[config.mk]
export PLATFORM = asap7
export DESIGN_NAME = led_latch_scheduler_flat
export DESIGN_NICKNAME = d
export VERILOG_FILES = /design/src/rtl/led_sched_pkg.sv /design/src/rtl/led_latch_scheduler_if.sv /design/src/rtl/led_slice_counter.sv /design/src/rtl/led_latch_scheduler.sv /design/src/flat_wrapper.sv
export SDC_FILE = /design/constraint.sdc
export NUM_CORES = 1
export LEC_CHECK = 0
export ABC_AREA = 1
export ABC_CLOCK_PERIOD_IN_PS = 280
export BUFFER_PORTS_ARGS = -buffer_cell BUFx4_ASAP7_75t_R
export CAP_MARGIN = 30
export CORE_UTILIZATION = 40
export CORNER = TC
export CTS_CLUSTER_DIAMETER = 30
export DETAILED_ROUTE_END_ITERATION = 10
export HOLD_SLACK_MARGIN = 6.0
export PLACE_DENSITY_LB_ADDON = 0.1
export REMOVE_ABC_BUFFERS = 1
export SLEW_MARGIN = 5
export SYNTH_ARGS = -nofsm -noshare
export SYNTH_HDL_FRONTEND = slang
export SYNTH_HIERARCHICAL = 1
export SYNTH_MINIMUM_KEEP_SIZE = 0
export SYNTH_SLANG_ARGS = --single-unit
export TNS_END_PERCENT = 1
[constraint.sdc]
# times in ps, capacitances in fF
create_clock -name CLK_10M -period 280 [get_ports CLK_10M]
set_input_delay 56 -clock CLK_10M [delete_from_list [all_inputs] [get_ports CLK_10M]]
set_output_delay 56 -clock CLK_10M [all_outputs]
set_load 2 [all_outputs]
[src/rtl/led_sched_pkg.sv]
`default_nettype none
// ============================================================================
//  Module   : led_sched_pkg
//  Purpose  : Shared types and constants for the LED latch scheduler.
//  Revision : 1.0 - initial release
// ============================================================================
package led_sched_pkg;

  // Width of the encoder slice index (covers up to 512 slices).
  localparam int SLICE_W = 9;

  // Bit length of one shifter transfer (grayscale or control frame).
  localparam int LATCH_SIZE = 769;

  // Latch-select values driven on sh_sel.
  localparam logic SEL_CTRL = 1'b1;
  localparam logic SEL_GS   = 1'b0;

  // Scheduler states; the encoding is exported on state_dbg.
  typedef enum logic [2:0] {
    CTRL_LOAD = 3'd0,
    CTRL_WAIT = 3'd1,
    ARMED     = 3'd2,
    FETCH     = 3'd3,
    GS_LOAD   = 3'd4,
    GS_WAIT   = 3'd5
  } sched_state_e;

endpackage
`default_nettype wire

[src/rtl/led_latch_scheduler_if.sv]
`default_nettype none
// ============================================================================
//  Module   : led_latch_scheduler_if
//  Purpose  : Encoder, fetch and shifter handshake bundle of the scheduler.
//             master = scheduler view, slave = surrounding system view.
//  Revision : 1.0 - initial release
// ============================================================================
interface led_latch_scheduler_if;
  import led_sched_pkg::*;

  logic               slice_tick;
  logic               home;
  logic               ctrl_dirty;
  logic               rd_req;
  logic               rd_ack;
  logic [SLICE_W-1:0] fetch_idx;
  logic               sh_start;
  logic               sh_sel;
  logic               sh_busy;
  logic               sh_done;
  logic [15:0]        overrun_cnt;
  logic               fault;
  logic [2:0]         state_dbg;

  modport master (
    input  slice_tick, home, ctrl_dirty, rd_ack, sh_busy, sh_done,
    output rd_req, fetch_idx, sh_start, sh_sel, overrun_cnt, fault, state_dbg
  );

  modport slave (
    output slice_tick, home, ctrl_dirty, rd_ack, sh_busy, sh_done,
    input  rd_req, fetch_idx, sh_start, sh_sel, overrun_cnt, fault, state_dbg
  );

endinterface
`default_nettype wire

[src/rtl/led_slice_counter.sv]
`default_nettype none
// ============================================================================
//  Module   : led_slice_counter
//  Purpose  : Encoder slice position. Advances on every slice_tick, wraps at
//             SLICES-1, and is forced to 0 by home (home beats a tick).
//             Exposes the post-update position so a tick can be captured in
//             the same cycle it arrives.
//  Revision : 1.0 - initial release
// ============================================================================
module led_slice_counter
  import led_sched_pkg::*;
#(
  parameter int SLICES = 360
) (
  input  logic               clk,
  input  logic               rst,
  input  logic               slice_tick,
  input  logic               home,
  output logic [SLICE_W-1:0] pos_next
);

  logic [SLICE_W-1:0] pos_q;
  logic [SLICE_W-1:0] pos_d;

  // Next position: home first, then wrap-around increment on a tick.
  always_comb begin
    pos_d = pos_q;
    if (home) begin
      pos_d = '0;
    end else if (slice_tick) begin
      if (pos_q == SLICE_W'(SLICES - 1)) begin
        pos_d = '0;
      end else begin
        pos_d = pos_q + SLICE_W'(1);
      end
    end
  end

  // Position register.
  always_ff @(posedge clk or posedge rst) begin
    if (rst) begin
      pos_q <= '0;
    end else begin
      pos_q <= pos_d;
    end
  end

  assign pos_next = pos_d;

endmodule
`default_nettype wire

[src/rtl/led_latch_scheduler.sv]
`default_nettype none
// ============================================================================
//  Module   : led_latch_scheduler
//  Purpose  : Schedules control-latch and grayscale-latch writes to the 769-bit
//             LED shifter, one grayscale frame per encoder slice, with a
//             periodic/dirty-driven control rewrite and overrun accounting.
//  Options  : LED_SCHED_WATCHDOG_EN - adds a shifter completion watchdog that
//             raises a sticky fault and forces a control rewrite on timeout.
//  Revision : 1.0 - initial release
// ============================================================================
module led_latch_scheduler
  import led_sched_pkg::*;
#(
  parameter int SLICES       = 360,
  parameter int CTRL_REFRESH = 64,
  parameter int WDOG_CYCLES  = 2048
) (
  input  logic                  CLK_10M,
  input  logic                  RESET,
  led_latch_scheduler_if.master bus
);

  localparam int GS_W = $clog2(CTRL_REFRESH + 1);

  // Reject configurations the fixed-width slice index cannot represent.
  if (SLICES < 1 || SLICES > (1 << SLICE_W) || CTRL_REFRESH < 1 || WDOG_CYCLES < 1)
  begin : g_param_check
    $error("led_latch_scheduler: illegal parameter set");
  end

  logic [SLICE_W-1:0] pos_next;

  led_slice_counter #(
    .SLICES (SLICES)
  ) u_slice_counter (
    .clk        (CLK_10M),
    .rst        (RESET),
    .slice_tick (bus.slice_tick),
    .home       (bus.home),
    .pos_next   (pos_next)
  );

  sched_state_e       state_q, state_d;
  logic               rd_req_q, rd_req_d;
  logic [SLICE_W-1:0] fetch_idx_q, fetch_idx_d;
  logic               sh_start_q, sh_start_d;
  logic               sh_sel_q, sh_sel_d;
  logic               ctrl_pend_q, ctrl_pend_d;
  logic [GS_W-1:0]    gs_cnt_q, gs_cnt_d;
  logic [15:0]        overrun_q, overrun_d;

`ifdef LED_SCHED_WATCHDOG_EN
  localparam int WD_W = $clog2(WDOG_CYCLES + 1);
  logic [WD_W-1:0]    wdog_q, wdog_d;
  logic               fault_q, fault_d;
`endif

  // Scheduler next-state and registered-output logic.
  always_comb begin
    state_d     = state_q;
    rd_req_d    = rd_req_q;
    fetch_idx_d = fetch_idx_q;
    sh_start_d  = 1'b0;
    sh_sel_d    = sh_sel_q;
    ctrl_pend_d = ctrl_pend_q | bus.ctrl_dirty;
    gs_cnt_d    = gs_cnt_q;
    overrun_d   = overrun_q;

    // Ticks outside ARMED are lost; count them (saturating).
    if (bus.slice_tick && state_q != ARMED && overrun_q != 16'hFFFF) begin
      overrun_d = overrun_q + 16'd1;
    end

    case (state_q)
      CTRL_LOAD: begin
        if (!bus.sh_busy) begin
          sh_start_d = 1'b1;
          sh_sel_d   = SEL_CTRL;
          state_d    = CTRL_WAIT;
        end
      end
      CTRL_WAIT: begin
        if (bus.sh_done) begin
          // A dirty pulse landing on this completion is kept for the next round.
          ctrl_pend_d = bus.ctrl_dirty;
          gs_cnt_d    = '0;
          state_d     = ARMED;
        end
      end
      ARMED: begin
        if (bus.slice_tick) begin
          if (ctrl_pend_q || bus.ctrl_dirty || gs_cnt_q == GS_W'(CTRL_REFRESH)) begin
            state_d = CTRL_LOAD;
          end else begin
            fetch_idx_d = pos_next;
            rd_req_d    = 1'b1;
            state_d     = FETCH;
          end
        end
      end
      FETCH: begin
        if (rd_req_q && bus.rd_ack) begin
          rd_req_d = 1'b0;
          state_d  = GS_LOAD;
        end
      end
      GS_LOAD: begin
        if (!bus.sh_busy) begin
          sh_start_d = 1'b1;
          sh_sel_d   = SEL_GS;
          state_d    = GS_WAIT;
        end
      end
      GS_WAIT: begin
        if (bus.sh_done) begin
          if (gs_cnt_q != GS_W'(CTRL_REFRESH)) begin
            gs_cnt_d = gs_cnt_q + GS_W'(1);
          end
          state_d = ARMED;
        end
      end
      default: begin
        state_d = CTRL_LOAD;
      end
    endcase

`ifdef LED_SCHED_WATCHDOG_EN
    wdog_d  = '0;
    fault_d = fault_q;
    if ((state_q == CTRL_WAIT || state_q == GS_WAIT) && !bus.sh_done) begin
      if (wdog_q == WD_W'(WDOG_CYCLES - 1)) begin
        fault_d     = 1'b1;
        ctrl_pend_d = 1'b1;
        state_d     = CTRL_LOAD;
      end else begin
        wdog_d = wdog_q + WD_W'(1);
      end
    end
`endif
  end

  // State and output registers; reset restarts with a control write.
  always_ff @(posedge CLK_10M or posedge RESET) begin
    if (RESET) begin
      state_q     <= CTRL_LOAD;
      rd_req_q    <= 1'b0;
      fetch_idx_q <= '0;
      sh_start_q  <= 1'b0;
      sh_sel_q    <= 1'b0;
      ctrl_pend_q <= 1'b1;
      gs_cnt_q    <= '0;
      overrun_q   <= '0;
`ifdef LED_SCHED_WATCHDOG_EN
      wdog_q      <= '0;
      fault_q     <= 1'b0;
`endif
    end else begin
      state_q     <= state_d;
      rd_req_q    <= rd_req_d;
      fetch_idx_q <= fetch_idx_d;
      sh_start_q  <= sh_start_d;
      sh_sel_q    <= sh_sel_d;
      ctrl_pend_q <= ctrl_pend_d;
      gs_cnt_q    <= gs_cnt_d;
      overrun_q   <= overrun_d;
`ifdef LED_SCHED_WATCHDOG_EN
      wdog_q      <= wdog_d;
      fault_q     <= fault_d;
`endif
    end
  end

  assign bus.rd_req      = rd_req_q;
  assign bus.fetch_idx   = fetch_idx_q;
  assign bus.sh_start    = sh_start_q;
  assign bus.sh_sel      = sh_sel_q;
  assign bus.overrun_cnt = overrun_q;
  assign bus.state_dbg   = state_q;
`ifdef LED_SCHED_WATCHDOG_EN
  assign bus.fault       = fault_q;
`else
  assign bus.fault       = 1'b0;
`endif

endmodule
`default_nettype wire

[src/flat_wrapper.sv]
// flat-port wrapper written by rule: the top's interface ports become plain ports
module led_latch_scheduler_flat import led_sched_pkg::*;
#(
  parameter int SLICES       = 360,
  parameter int CTRL_REFRESH = 64,
  parameter int WDOG_CYCLES  = 2048
)
  (CLK_10M, RESET, bus_slice_tick, bus_home, bus_ctrl_dirty, bus_rd_ack, bus_sh_busy, bus_sh_done, bus_rd_req, bus_fetch_idx, bus_sh_start, bus_sh_sel, bus_overrun_cnt, bus_fault, bus_state_dbg);
  led_latch_scheduler_if bus_i ();
  input  logic CLK_10M;
  input  logic RESET;
  input wire logic [$bits(bus_i.slice_tick)-1:0] bus_slice_tick;
  input wire logic [$bits(bus_i.home)-1:0] bus_home;
  input wire logic [$bits(bus_i.ctrl_dirty)-1:0] bus_ctrl_dirty;
  input wire logic [$bits(bus_i.rd_ack)-1:0] bus_rd_ack;
  input wire logic [$bits(bus_i.sh_busy)-1:0] bus_sh_busy;
  input wire logic [$bits(bus_i.sh_done)-1:0] bus_sh_done;
  output wire logic [$bits(bus_i.rd_req)-1:0] bus_rd_req;
  output wire logic [$bits(bus_i.fetch_idx)-1:0] bus_fetch_idx;
  output wire logic [$bits(bus_i.sh_start)-1:0] bus_sh_start;
  output wire logic [$bits(bus_i.sh_sel)-1:0] bus_sh_sel;
  output wire logic [$bits(bus_i.overrun_cnt)-1:0] bus_overrun_cnt;
  output wire logic [$bits(bus_i.fault)-1:0] bus_fault;
  output wire logic [$bits(bus_i.state_dbg)-1:0] bus_state_dbg;
  assign bus_i.slice_tick = bus_slice_tick;
  assign bus_i.home = bus_home;
  assign bus_i.ctrl_dirty = bus_ctrl_dirty;
  assign bus_i.rd_ack = bus_rd_ack;
  assign bus_i.sh_busy = bus_sh_busy;
  assign bus_i.sh_done = bus_sh_done;
  assign bus_rd_req = bus_i.rd_req;
  assign bus_fetch_idx = bus_i.fetch_idx;
  assign bus_sh_start = bus_i.sh_start;
  assign bus_sh_sel = bus_i.sh_sel;
  assign bus_overrun_cnt = bus_i.overrun_cnt;
  assign bus_fault = bus_i.fault;
  assign bus_state_dbg = bus_i.state_dbg;
  led_latch_scheduler #(.SLICES(SLICES), .CTRL_REFRESH(CTRL_REFRESH), .WDOG_CYCLES(WDOG_CYCLES)) u_core (.CLK_10M(CLK_10M), .RESET(RESET), .bus(bus_i));
endmodule
==> results.sh, run 1 <==
export IMPL_syn_avg_cell_area_sq_um=0.133
export IMPL_numPortBuffers=38
export IMPL_die_h_um=12.8
export IMPL_synth_seq_cells=48
export IMPL_synthAdderAreaFrac_pct=0
export IMPL_synth_xor_area_share_pct=2.40
export IMPL_grt_pass1_wl_mm=1.42
export IMPL_worst_pin_slew_ps=125
export IMPL_synth_comb_area_leader="simple AND/OR/NAND/NOR gates"
export IMPL_io_pins=40
export IMPL_cts_htree_levels=2
export IMPL_area_delta_synth_final_pct=20.8
export IMPL_grt_pass1_vias=3009
export IMPL_fill_cells=632
export IMPL_ys_warnings_count=34
export IMPL_routedWlPerCell_um=1.55
export IMPL_place_ws_ps=1.82
export IMPL_grt_overflow_total=0
export IMPL_slew_headroom_pct=60.9
export IMPL_n_antenna_cell=0
export IMPL_syn_cell_area_sq_um=46.8
export IMPL_ant_nets=0
export IMPL_r2r_setup_slack_ps=13
export IMPL_rsz0062_at_grt="false"
export IMPL_fin_crit_ps=267
export IMPL_setup_violations=0
export IMPL_vias_per_cell=5.77
export IMPL_r2r_worst_path_cells=6
export IMPL_drt_wl_total_um=818
export IMPL_setup_ws_ps=12.8
export IMPL_grt_usage_pct=6.65
export IMPL_cp_max_fo=11
export IMPL_remaining_drc_errors=0
export IMPL_start_util_pct=41.3
export IMPL_synth_simple_area_share_pct=32.4
export IMPL_grt_max_degree=16
export IMPL_num_vias=3054
export IMPL_synth_compound_area_share_pct=17.9
export IMPL_cts_root_buf="BUFx4"
export IMPL_worstPathArrival_ps=309
export IMPL_synth_distinct_cells=28
export IMPL_top_layer="M5"
export IMPL_slew_viol_final=0
export IMPL_status="finished, final reports clean"
export IMPL_die_w_um=12.8
export IMPL_cts_buffers=5
export IMPL_dp_hpwl_um=640
export IMPL_fmax_mhz=3740
export IMPL_critPathCaptureType="flip-flop"
export IMPL_firstDrtPassIters=3
export IMPL_seq_area_frac_synth_pct=38.9
export IMPL_drive_above_1_share_pct=23.9
export IMPL_r2r_end="u_core/bus.state_dbg[0]"
export IMPL_r2r_start="u_core/gs_cnt_q[0]"
export IMPL_clk_latency_ps=60
export IMPL_wl_m3_um=397
export IMPL_rows=39
export IMPL_power_density_nw_per_um2=13100
export IMPL_numClockSinks=48
export IMPL_clk_path_buf_depth=2
export IMPL_wl_m2_um=345
export IMPL_path_clk_slew_ps=30
export IMPL_worstHoldPathType="primary input to async pin"
export IMPL_fin_tns_setup_ps=0
export IMPL_cts_tree="done"
export IMPL_synthCells=352
export IMPL_gp_congestion=0.519
export IMPL_crit_type="flip-flop to flip-flop"
export IMPL_vdd_drop_max_uv=6180
export IMPL_final_nets=458
export IMPL_dieArea_sq_um=164
export IMPL_m4_length_um=54
export IMPL_hold_viol_final=0
export IMPL_fin_total_pwr_uw=739
export IMPL_drt_initial_drc_count=68
export IMPL_startpoint_type="flip-flop"
export IMPL_coreArea_sq_um=113
export IMPL_critical_path_required_ps=322
export IMPL_skew_ps=4.09
export IMPL_p_leak_nw=41.6
export IMPL_finalCritPeriodShare_pct=95.4
export IMPL_maxCapViolations=0
layout by cell type (no fill, tap or decap):
cell and n:
DFFASRHQNx1 48, AOI21x1 27, INVx1 60, AND2x4 1
AND2x2 11, BUFx8 1, INVx3 2, NOR3x1 6
BUFx6f 4, INVx2 3, NAND3x1 9, NOR2x2 10
BUFx3 12, AO22x1 1, AO21x2 1, BUFx4 43
OR4x1 3, XOR2x2 7, INVx5 1, OAI21x1 34
NAND2x1 36, OA21x2 3, AO21x1 8, OR3x1 3
AND3x1 8, TIEHIx1 48, NAND2x2 9, TIELOx1 1
NOR2x1 51
timing repair:
action,in CTS,in global routing
hold buffers,0,0
gates resized for setup,1,0
setup buffers,2,0
setup endpoints to repair,3,0
registers in the layout, indices dropped and copies added (netlist names):
signal                        flops
u_core/bus.overrun_cnt           16
u_core/bus.fetch_idx              9
u_core/u_slice_counter/pos_q      9
u_core/gs_cnt_q                   7
u_core/bus.state_dbg              3
u_core/bus.rd_req                 1
u_core/bus.sh_sel                 1
u_core/bus.sh_start               1
u_core/ctrl_pend_q                1
critical path, cell delays in order (launching register included):
cell,delay [ps]
DFFASRHQNx1,83
NAND2x1,30
NOR2x1,16
NAND2x1,27
AND2x2,54
NOR2x1,22
OAI21x1,15
synthesized netlist by cell type:
library cell,n,area (sq um)
OAI21x1,34,3.97
BUFx3,3,0.262
AOI21x1,27,3.15
AND2x4,1,0.146
NAND3x1,9,1.44
BUFx12f,1,0.262
BUFx2,4,0.292
NOR2x2,10,1.46
AND2x2,11,0.962
OA21x2,3,0.306
XOR2x2,7,1.12
AO22x1,1,0.131
NOR2x1,51,4.46
NAND2x2,9,1.31
BUFx6f,1,0.146
INVx3,1,0.0729
AO21x2,1,0.102
INVx2,2,0.117
TIELOx1,1,0.0437
DFFASRHQNx1,48,18.2
OR4x1,3,0.306
AO21x1,8,0.700
TIEHIx1,2,0.0875
AND3x1,8,0.700
NOR3x1,6,0.962
INVx1,61,2.67
OR3x1,3,0.262
NAND2x1,36,3.15
cell families (layout without fill, tap and decap cells):
| kind of cell | count (synthesis) | in the layout |
|---|---|---|
| AO/OA/AOI/OAI | 74 | 74 |
| XOR/XNOR | 7 | 7 |
| buffers and inverters | 73 | 126 |
| flip-flops | 48 | 48 |
| other | 3 | 49 |
| AND/OR/NAND/NOR | 147 | 147 |
report_power, final:
group          leakage (nW)  switching, mW  internal, mW
registers              7.42         0.0356         0.214
clock network          1.04         0.0719        0.0483
logic                  33.1          0.207         0.161
worst max path at each step:
stage                                from                          to  slack [ps]  cells after the start
2_1_floorplan   u_core/bus.overrun_cnt[1]  u_core/bus.overrun_cnt[10]         -18                      6
3_3_place_gp   u_core/bus.overrun_cnt[11]  u_core/bus.overrun_cnt[10]           5                      6
3_5_place_dp   u_core/bus.overrun_cnt[11]  u_core/bus.overrun_cnt[10]           2                      6
4_1_cts                u_core/gs_cnt_q[0]     u_core/bus.state_dbg[0]          12                      6
5_1_grt                u_core/gs_cnt_q[0]     u_core/bus.state_dbg[0]           2                      6
6_report               u_core/gs_cnt_q[0]     u_core/bus.state_dbg[0]          13                      6
routing by layer:
layer  vias to the layer above  track usage [%]
M1                        1233                -
M2                        1709             15.4
M3                          92             13.0
M4                          20             2.14
M5                           0             2.06
M6                           0                0
M7                           -                0
layout make-up:
class / instances / area [sq um] / share of cell area (%)
multi-input cells: 228 / 24.6 / 43.6
flip-flops and latches: 48 / 18.2 / 32.2
repair buffers: 54 / 5.51 / 9.75
inverters: 64 / 2.87 / 5.08
well taps: 78 / 2.27 / 4.03
tie cells: 49 / 2.14 / 3.79
clock buffers: 6 / 0.685 / 1.21
clock inverters: 2 / 0.175 / 0.310
through the flow:
stage	std cells	cell area [sq um]	util, %	hold WS (ps)
after floorplan	389	47.8	-	53.6
after global placement	519	55.3	48.9	58.0
after detailed placement	519	55.3	48.9	58.7
after CTS	529	56.5	49.9	15.1
after global routing	529	56.5	49.9	15.4
final	529	56.5	49.9	16.2
No activity file was read; power rests on OpenSTA's default activity.
==> inputs of run 2 (changes only) <==
Settings changed: CORE_UTILIZATION 40 to 59.
==> run 2 against run 1 <==
  * Sequential share of layout area did not move
  * Via count rose by 2.8%
  * Clock skew rose by 1.4 ps
  * Worst hold slack improved by 0.40 ps
  * Maximum frequency barely moved
  * Sequential cell count did not move
  * Global-route usage rose by 1.9 points
  * Critical path depth did not move
  * Final area did not move
  * Die area fell by 28%
==> results.sh, run 2 (same netlist as run 1, synthesis figures left out) <==
export IMPL_num_vias=3138
export IMPL_cts_tree="done"
export IMPL_remaining_drc_errors=0
export IMPL_p_leak_nw=42.5
export IMPL_numClockSinks=48
export IMPL_wl_m2_um=294
export IMPL_r2r_end="u_core/bus.overrun_cnt[10]"
export IMPL_maxCapViolations=0
export IMPL_die_w_um=10.9
export IMPL_layout_common_cells="60 x INVx1, 51 x NOR2x1, 48 x DFFASRHQNx1, 48 x TIEHIx1, 38 x BUFx4"
export IMPL_io_pins=40
export IMPL_area_delta_synth_final_pct=20.8
export IMPL_worstPathArrival_ps=307
export IMPL_grt_pass1_vias=3053
export IMPL_grt_overflow_total=0
export IMPL_final_nets=467
export IMPL_slew_viol_final=0
export IMPL_wl_m3_um=398
export IMPL_final_area_sq_um=56.5
export IMPL_r2r_start="u_core/bus.overrun_cnt[0]"
export IMPL_power_density_nw_per_um2=12900
export IMPL_cp_max_fo=10
export IMPL_slew_headroom_pct=65.2
export IMPL_final_common_cell="INVx1"
export IMPL_routedWlPerCell_um=1.47
export IMPL_gp_congestion=0.561
export IMPL_hold_viol_final=0
export IMPL_die_h_um=10.9
export IMPL_dieArea_sq_um=119
export IMPL_drt_wl_total_um=771
export IMPL_skew_ps=5.53
export IMPL_cts_root_buf="BUFx2"
export IMPL_numPortBuffers=38
export IMPL_top_layer="M5"
export IMPL_n_antenna_cell=0
export IMPL_drt_initial_drc_count=32
export IMPL_worstHoldPathType="primary input to async pin"
export IMPL_status="finished, final reports clean"
export IMPL_endpoint="u_core/bus.overrun_cnt[10]"
export IMPL_vdd_drop_max_uv=3800
export IMPL_finalCritPeriodShare_pct=95.5
export IMPL_dp_hpwl_um=621
export IMPL_cts_buffers=5
export IMPL_grt_pass1_wl_mm=1.36
export IMPL_r2r_setup_slack_ps=13
export IMPL_placed_area_sq_um=55.7
export IMPL_fin_crit_ps=267
export IMPL_drive_above_1_share_pct=25.3
export IMPL_critical_path_required_ps=320
export IMPL_rsz0062_at_grt="false"
export IMPL_clk_latency_ps=56
export IMPL_firstDrtPassIters=2
export IMPL_cts_htree_levels=2
export IMPL_grt_max_degree=26
export IMPL_startpoint_type="flip-flop"
export IMPL_crit_type="flip-flop to flip-flop"
export IMPL_ant_nets=0
export IMPL_m4_length_um=59
export IMPL_clk_path_buf_depth=2
export IMPL_setup_violations=0
export IMPL_largest_reg_flops=16
export IMPL_rows=32
export IMPL_vias_per_cell=6.00
export IMPL_path_clk_slew_ps=42
export IMPL_crit_start="u_core/bus.overrun_cnt[0]"
export IMPL_grt_usage_pct=8.51
export IMPL_coreArea_sq_um=76.5
export IMPL_place_ws_ps=15.1
export IMPL_critPathCaptureType="flip-flop"
export IMPL_fmax_mhz=3740
export IMPL_setup_ws_ps=12.7
export IMPL_worst_pin_slew_ps=111
export IMPL_r2r_worst_path_cells=6
export IMPL_start_util_pct=61.1
export IMPL_cts_hold_buf=0
[run 2: routing by layer]
metal | vias to the layer above | track usage, %
M3 | 154 | 17.7
M2 | 1713 | 19.3
M7 | - | 0
M1 | 1250 | -
M6 | 0 | 0
M5 | 0 | 1.98
M4 | 21 | 2.34
[run 2: per-stage QoR]
step                total power [mW]  setup TNS (ps)  cells  hold slack (ps)  utilization [%]
floorplan                      0.503            -103    389             53.6                -
global placement               0.625               0    515             58.1             72.8
detailed placement             0.629               0    515             58.8             72.8
CTS                            0.729               0    522             17.7             73.7
global route                   0.758               0    523             15.4             73.8
finish                         0.728               0    523             16.6             73.8
[run 2: layout make-up]
cell class              instances  area [sq um]
tie cells                      49          2.14
fillers                       411          20.0
clock buffers                   7         0.714
inverters                      64          2.87
multi-input cells             228          24.6
well taps                      64          1.87
flip-flops and latches         48          18.2
repair buffers                 63          6.07
[run 2: repair_timing]
| action | 4_1_cts | 5_1_grt |
|---|---|---|
| setup buffers | 0 | 1 |
| endpoints found under the setup margin | 0 | 1 |
| resized for setup | 0 | 1 |
[run 2: power breakdown]
group          total [mW]  internal [mW]  switching, mW
Combinational       0.379          0.165          0.214
Sequential          0.245          0.214         0.0313
Clock               0.104         0.0422         0.0623
Total               0.728          0.421          0.308
[run 2: worst min-delay path by stage]
stage,to,from,slack [ps],cells after the start
floorplan,u_core/u_slice_counter/pos_q[0],RESET,54,1
global placement,u_core/bus.rd_req,u_core/bus.rd_req,58,1
detailed placement,u_core/bus.rd_req,u_core/bus.rd_req,59,1
CTS,u_core/u_slice_counter/pos_q[8],RESET,18,2
global route,u_core/u_slice_counter/pos_q[3],RESET,15,2
finish,u_core/u_slice_counter/pos_q[3],RESET,17,2
[run 2: critical path: stages (launching register included)]
cell and delay (ps):
DFFASRHQNx1 82, NOR2x2 32, AND2x2 27, NAND2x1 10
OAI21x1 54, NAND2x1 27, NAND2x2 18
==> inputs of run 3 (changes only) <==
Settings changed: BUFFER_PORTS_ARGS -buffer_cell BUFx4_ASAP7_75t_R to -buffer_cell BUFx2_ASAP7_75t_R, MAX_ROUTING_LAYER from default to M5.
==> run 3 against run 2 <==
  * Maximum frequency down 0.25%
  * Via count up 1.8%
  * Critical path depth up 1
  * Global-route usage up 2.9 points
  * Non-clock buffer count up 2
  * Sequential cell count unchanged
==> results.sh, run 3 (same netlist as run 1, synthesis figures left out) <==
export IMPL_status="finished, final reports clean"
export IMPL_largest_reg_flops=16
export IMPL_fin_crit_ps=268
export IMPL_cts_buffers=5
export IMPL_grt_pass1_wl_mm=1.39
export IMPL_firstDrtPassIters=4
export IMPL_wl_m2_um=304
export IMPL_critPathCaptureType="flip-flop"
export IMPL_gp_congestion=0.550
export IMPL_coreArea_sq_um=76.5
export IMPL_dieArea_sq_um=119
export IMPL_crit_type="flip-flop to flip-flop"
export IMPL_comb_power_share_pct=51.1
export IMPL_final_nets=469
export IMPL_rows=32
export IMPL_rsz0062_at_grt="false"
export IMPL_remaining_drc_errors=0
export IMPL_grt_overflow_total=0
export IMPL_final_common_cell="INVx1"
export IMPL_path_clk_slew_ps=49
export IMPL_vias_per_cell=6.07
export IMPL_cts_tree="done"
export IMPL_grt_pass1_vias=3177
export IMPL_fmax_mhz=3730
export IMPL_drive_above_1_share_pct=25.8
export IMPL_setup_ws_ps=12.0
export IMPL_setup_violations=0
export IMPL_drt_initial_drc_count=103
export IMPL_worstHoldPathType="primary input to flip-flop"
export IMPL_hold_viol_final=0
export IMPL_dp_hpwl_um=629
export IMPL_cts_htree_levels=2
export IMPL_clk_latency_ps=61
export IMPL_power_density_nw_per_um2=12600
export IMPL_cts_root_buf="BUFx2"
export IMPL_skew_ps=7.64
export IMPL_num_vias=3193
export IMPL_switchingPower_uw=321
export IMPL_die_h_um=10.9
export IMPL_finalCritPeriodShare_pct=95.7
export IMPL_m4_length_um=47
export IMPL_grt_usage_pct=11.4
export IMPL_p_seq_share_pct=35.0
export IMPL_p_leak_nw=39.5
export IMPL_numClockSinks=48
export IMPL_die_w_um=10.9
export IMPL_cp_max_fo=10
export IMPL_switching_share_pct=45.9
export IMPL_start_util_pct=61.1
export IMPL_n_antenna_cell=0
export IMPL_critical_path_required_ps=325
export IMPL_worstPathArrival_ps=313
export IMPL_area_delta_synth_final_pct=18.9
export IMPL_fin_total_pwr_uw=699
export IMPL_ant_nets=0
export IMPL_p_int_uw=378
export IMPL_numPortBuffers=38
export IMPL_startpoint_type="flip-flop"
export IMPL_vdd_drop_max_uv=3630
export IMPL_layout_common_cells="60 x INVx1, 51 x NOR2x1, 48 x DFFASRHQNx1, 48 x TIEHIx1, 45 x BUFx2"
export IMPL_clk_path_buf_depth=2
export IMPL_final_util_pct=72.7
export IMPL_final_area_sq_um=55.7
export IMPL_place_ws_ps=4.30
export IMPL_drt_wl_total_um=818
export IMPL_wl_m3_um=447
export IMPL_maxCapViolations=0
export IMPL_routedWlPerCell_um=1.56
export IMPL_pwr_share_clk_pct=14.0
export IMPL_io_pins=40
export IMPL_slew_viol_final=0
export IMPL_grt_max_degree=24
export IMPL_worst_pin_slew_ps=84.8
export IMPL_placed_area_sq_um=54.3
export IMPL_slew_headroom_pct=73.5
-- run 3: cell types whose count changed in the layout (fill, tap and decap cells not counted), sizes merged --
cell,delta
INV,+2
CKINVDC,+1
-- run 3: area by class of cell --
cell class	instances	area, sq um
tie	49	2.14
inverter	64	2.87
timing repair buffer	65	5.10
fill	436	20.9
sequential	48	18.2
clock inverter	3	0.467
clock buffer	5	0.365
tap	64	1.87
multi-input combinational	228	24.6
-- run 3: metrics by stage --
stage / setup TNS [ps] / std cells / hold WS [ps]
3_5_place_dp: 0 / 512 / 58.7
5_1_grt: 0 / 526 / 13.4
2_1_floorplan: -103 / 389 / 53.6
6_report: 0 / 526 / 15.1
4_1_cts: 0 / 524 / 6.89
3_3_place_gp: 0 / 512 / 57.8
-- run 3: worst max-delay path, cell delays in order (launching register included) --
cell and delay [ps]:
DFFASRHQNx1 81, NOR2x2 32, NAND2x2 29, NOR2x2 23
AOI21x1 17, BUFx3 34, OAI21x1 22, NAND2x2 13
-- run 3: worst paths after layout --
path	endpoint	slack, ps	cells after the start	from
max	u_core/bus.overrun_cnt[9]	12	7	u_core/bus.overrun_cnt[0]
min	u_core/u_slice_counter/pos_q[2]	15	3	bus_home
max reg2reg	u_core/bus.overrun_cnt[9]	12	7	u_core/bus.overrun_cnt[0]
min reg2reg	u_core/bus.rd_req	56	1	u_core/bus.rd_req
max in group asynchronous	u_core/ctrl_pend_q	202	4	RESET
min in group asynchronous	u_core/u_slice_counter/pos_q[5]	22	3	RESET
-- run 3: routing by layer --
| layer | track usage (%) | up-vias | share of wire [%] |
|---|---|---|---|
| M1 | - | 1255 | - |
| M2 | 18.2 | 1774 | 37 |
| M3 | 19.9 | 141 | 55 |
| M4 | 1.97 | 23 | 5.7 |
| M5 | 2.19 | 0 | 2.2 |
| M6 | - | 0 | 0 |
| M7 | - | - | 0 |
-- run 3: power by group through the flow --
stage | sequential [mW] | combinational (mW) | clock (mW)
6_report | 0.244 | 0.357 | 0.0976
3_5_place_dp | 0.252 | 0.350 | 0
3_3_place_gp | 0.251 | 0.346 | 0
5_1_grt | 0.247 | 0.377 | 0.103
2_1_floorplan | 0.258 | 0.244 | 0
4_1_cts | 0.245 | 0.355 | 0.0984
-- run 3: timing repair --
item                                    4_1_cts  5_1_grt
resized for setup                             0        1
gates cloned                                  0        0
setup buffers                                 3        1
hold buffers                                  1        1
endpoints found under the setup margin        2        1
hold endpoints to repair                      9        1
pin swaps                                     1        0
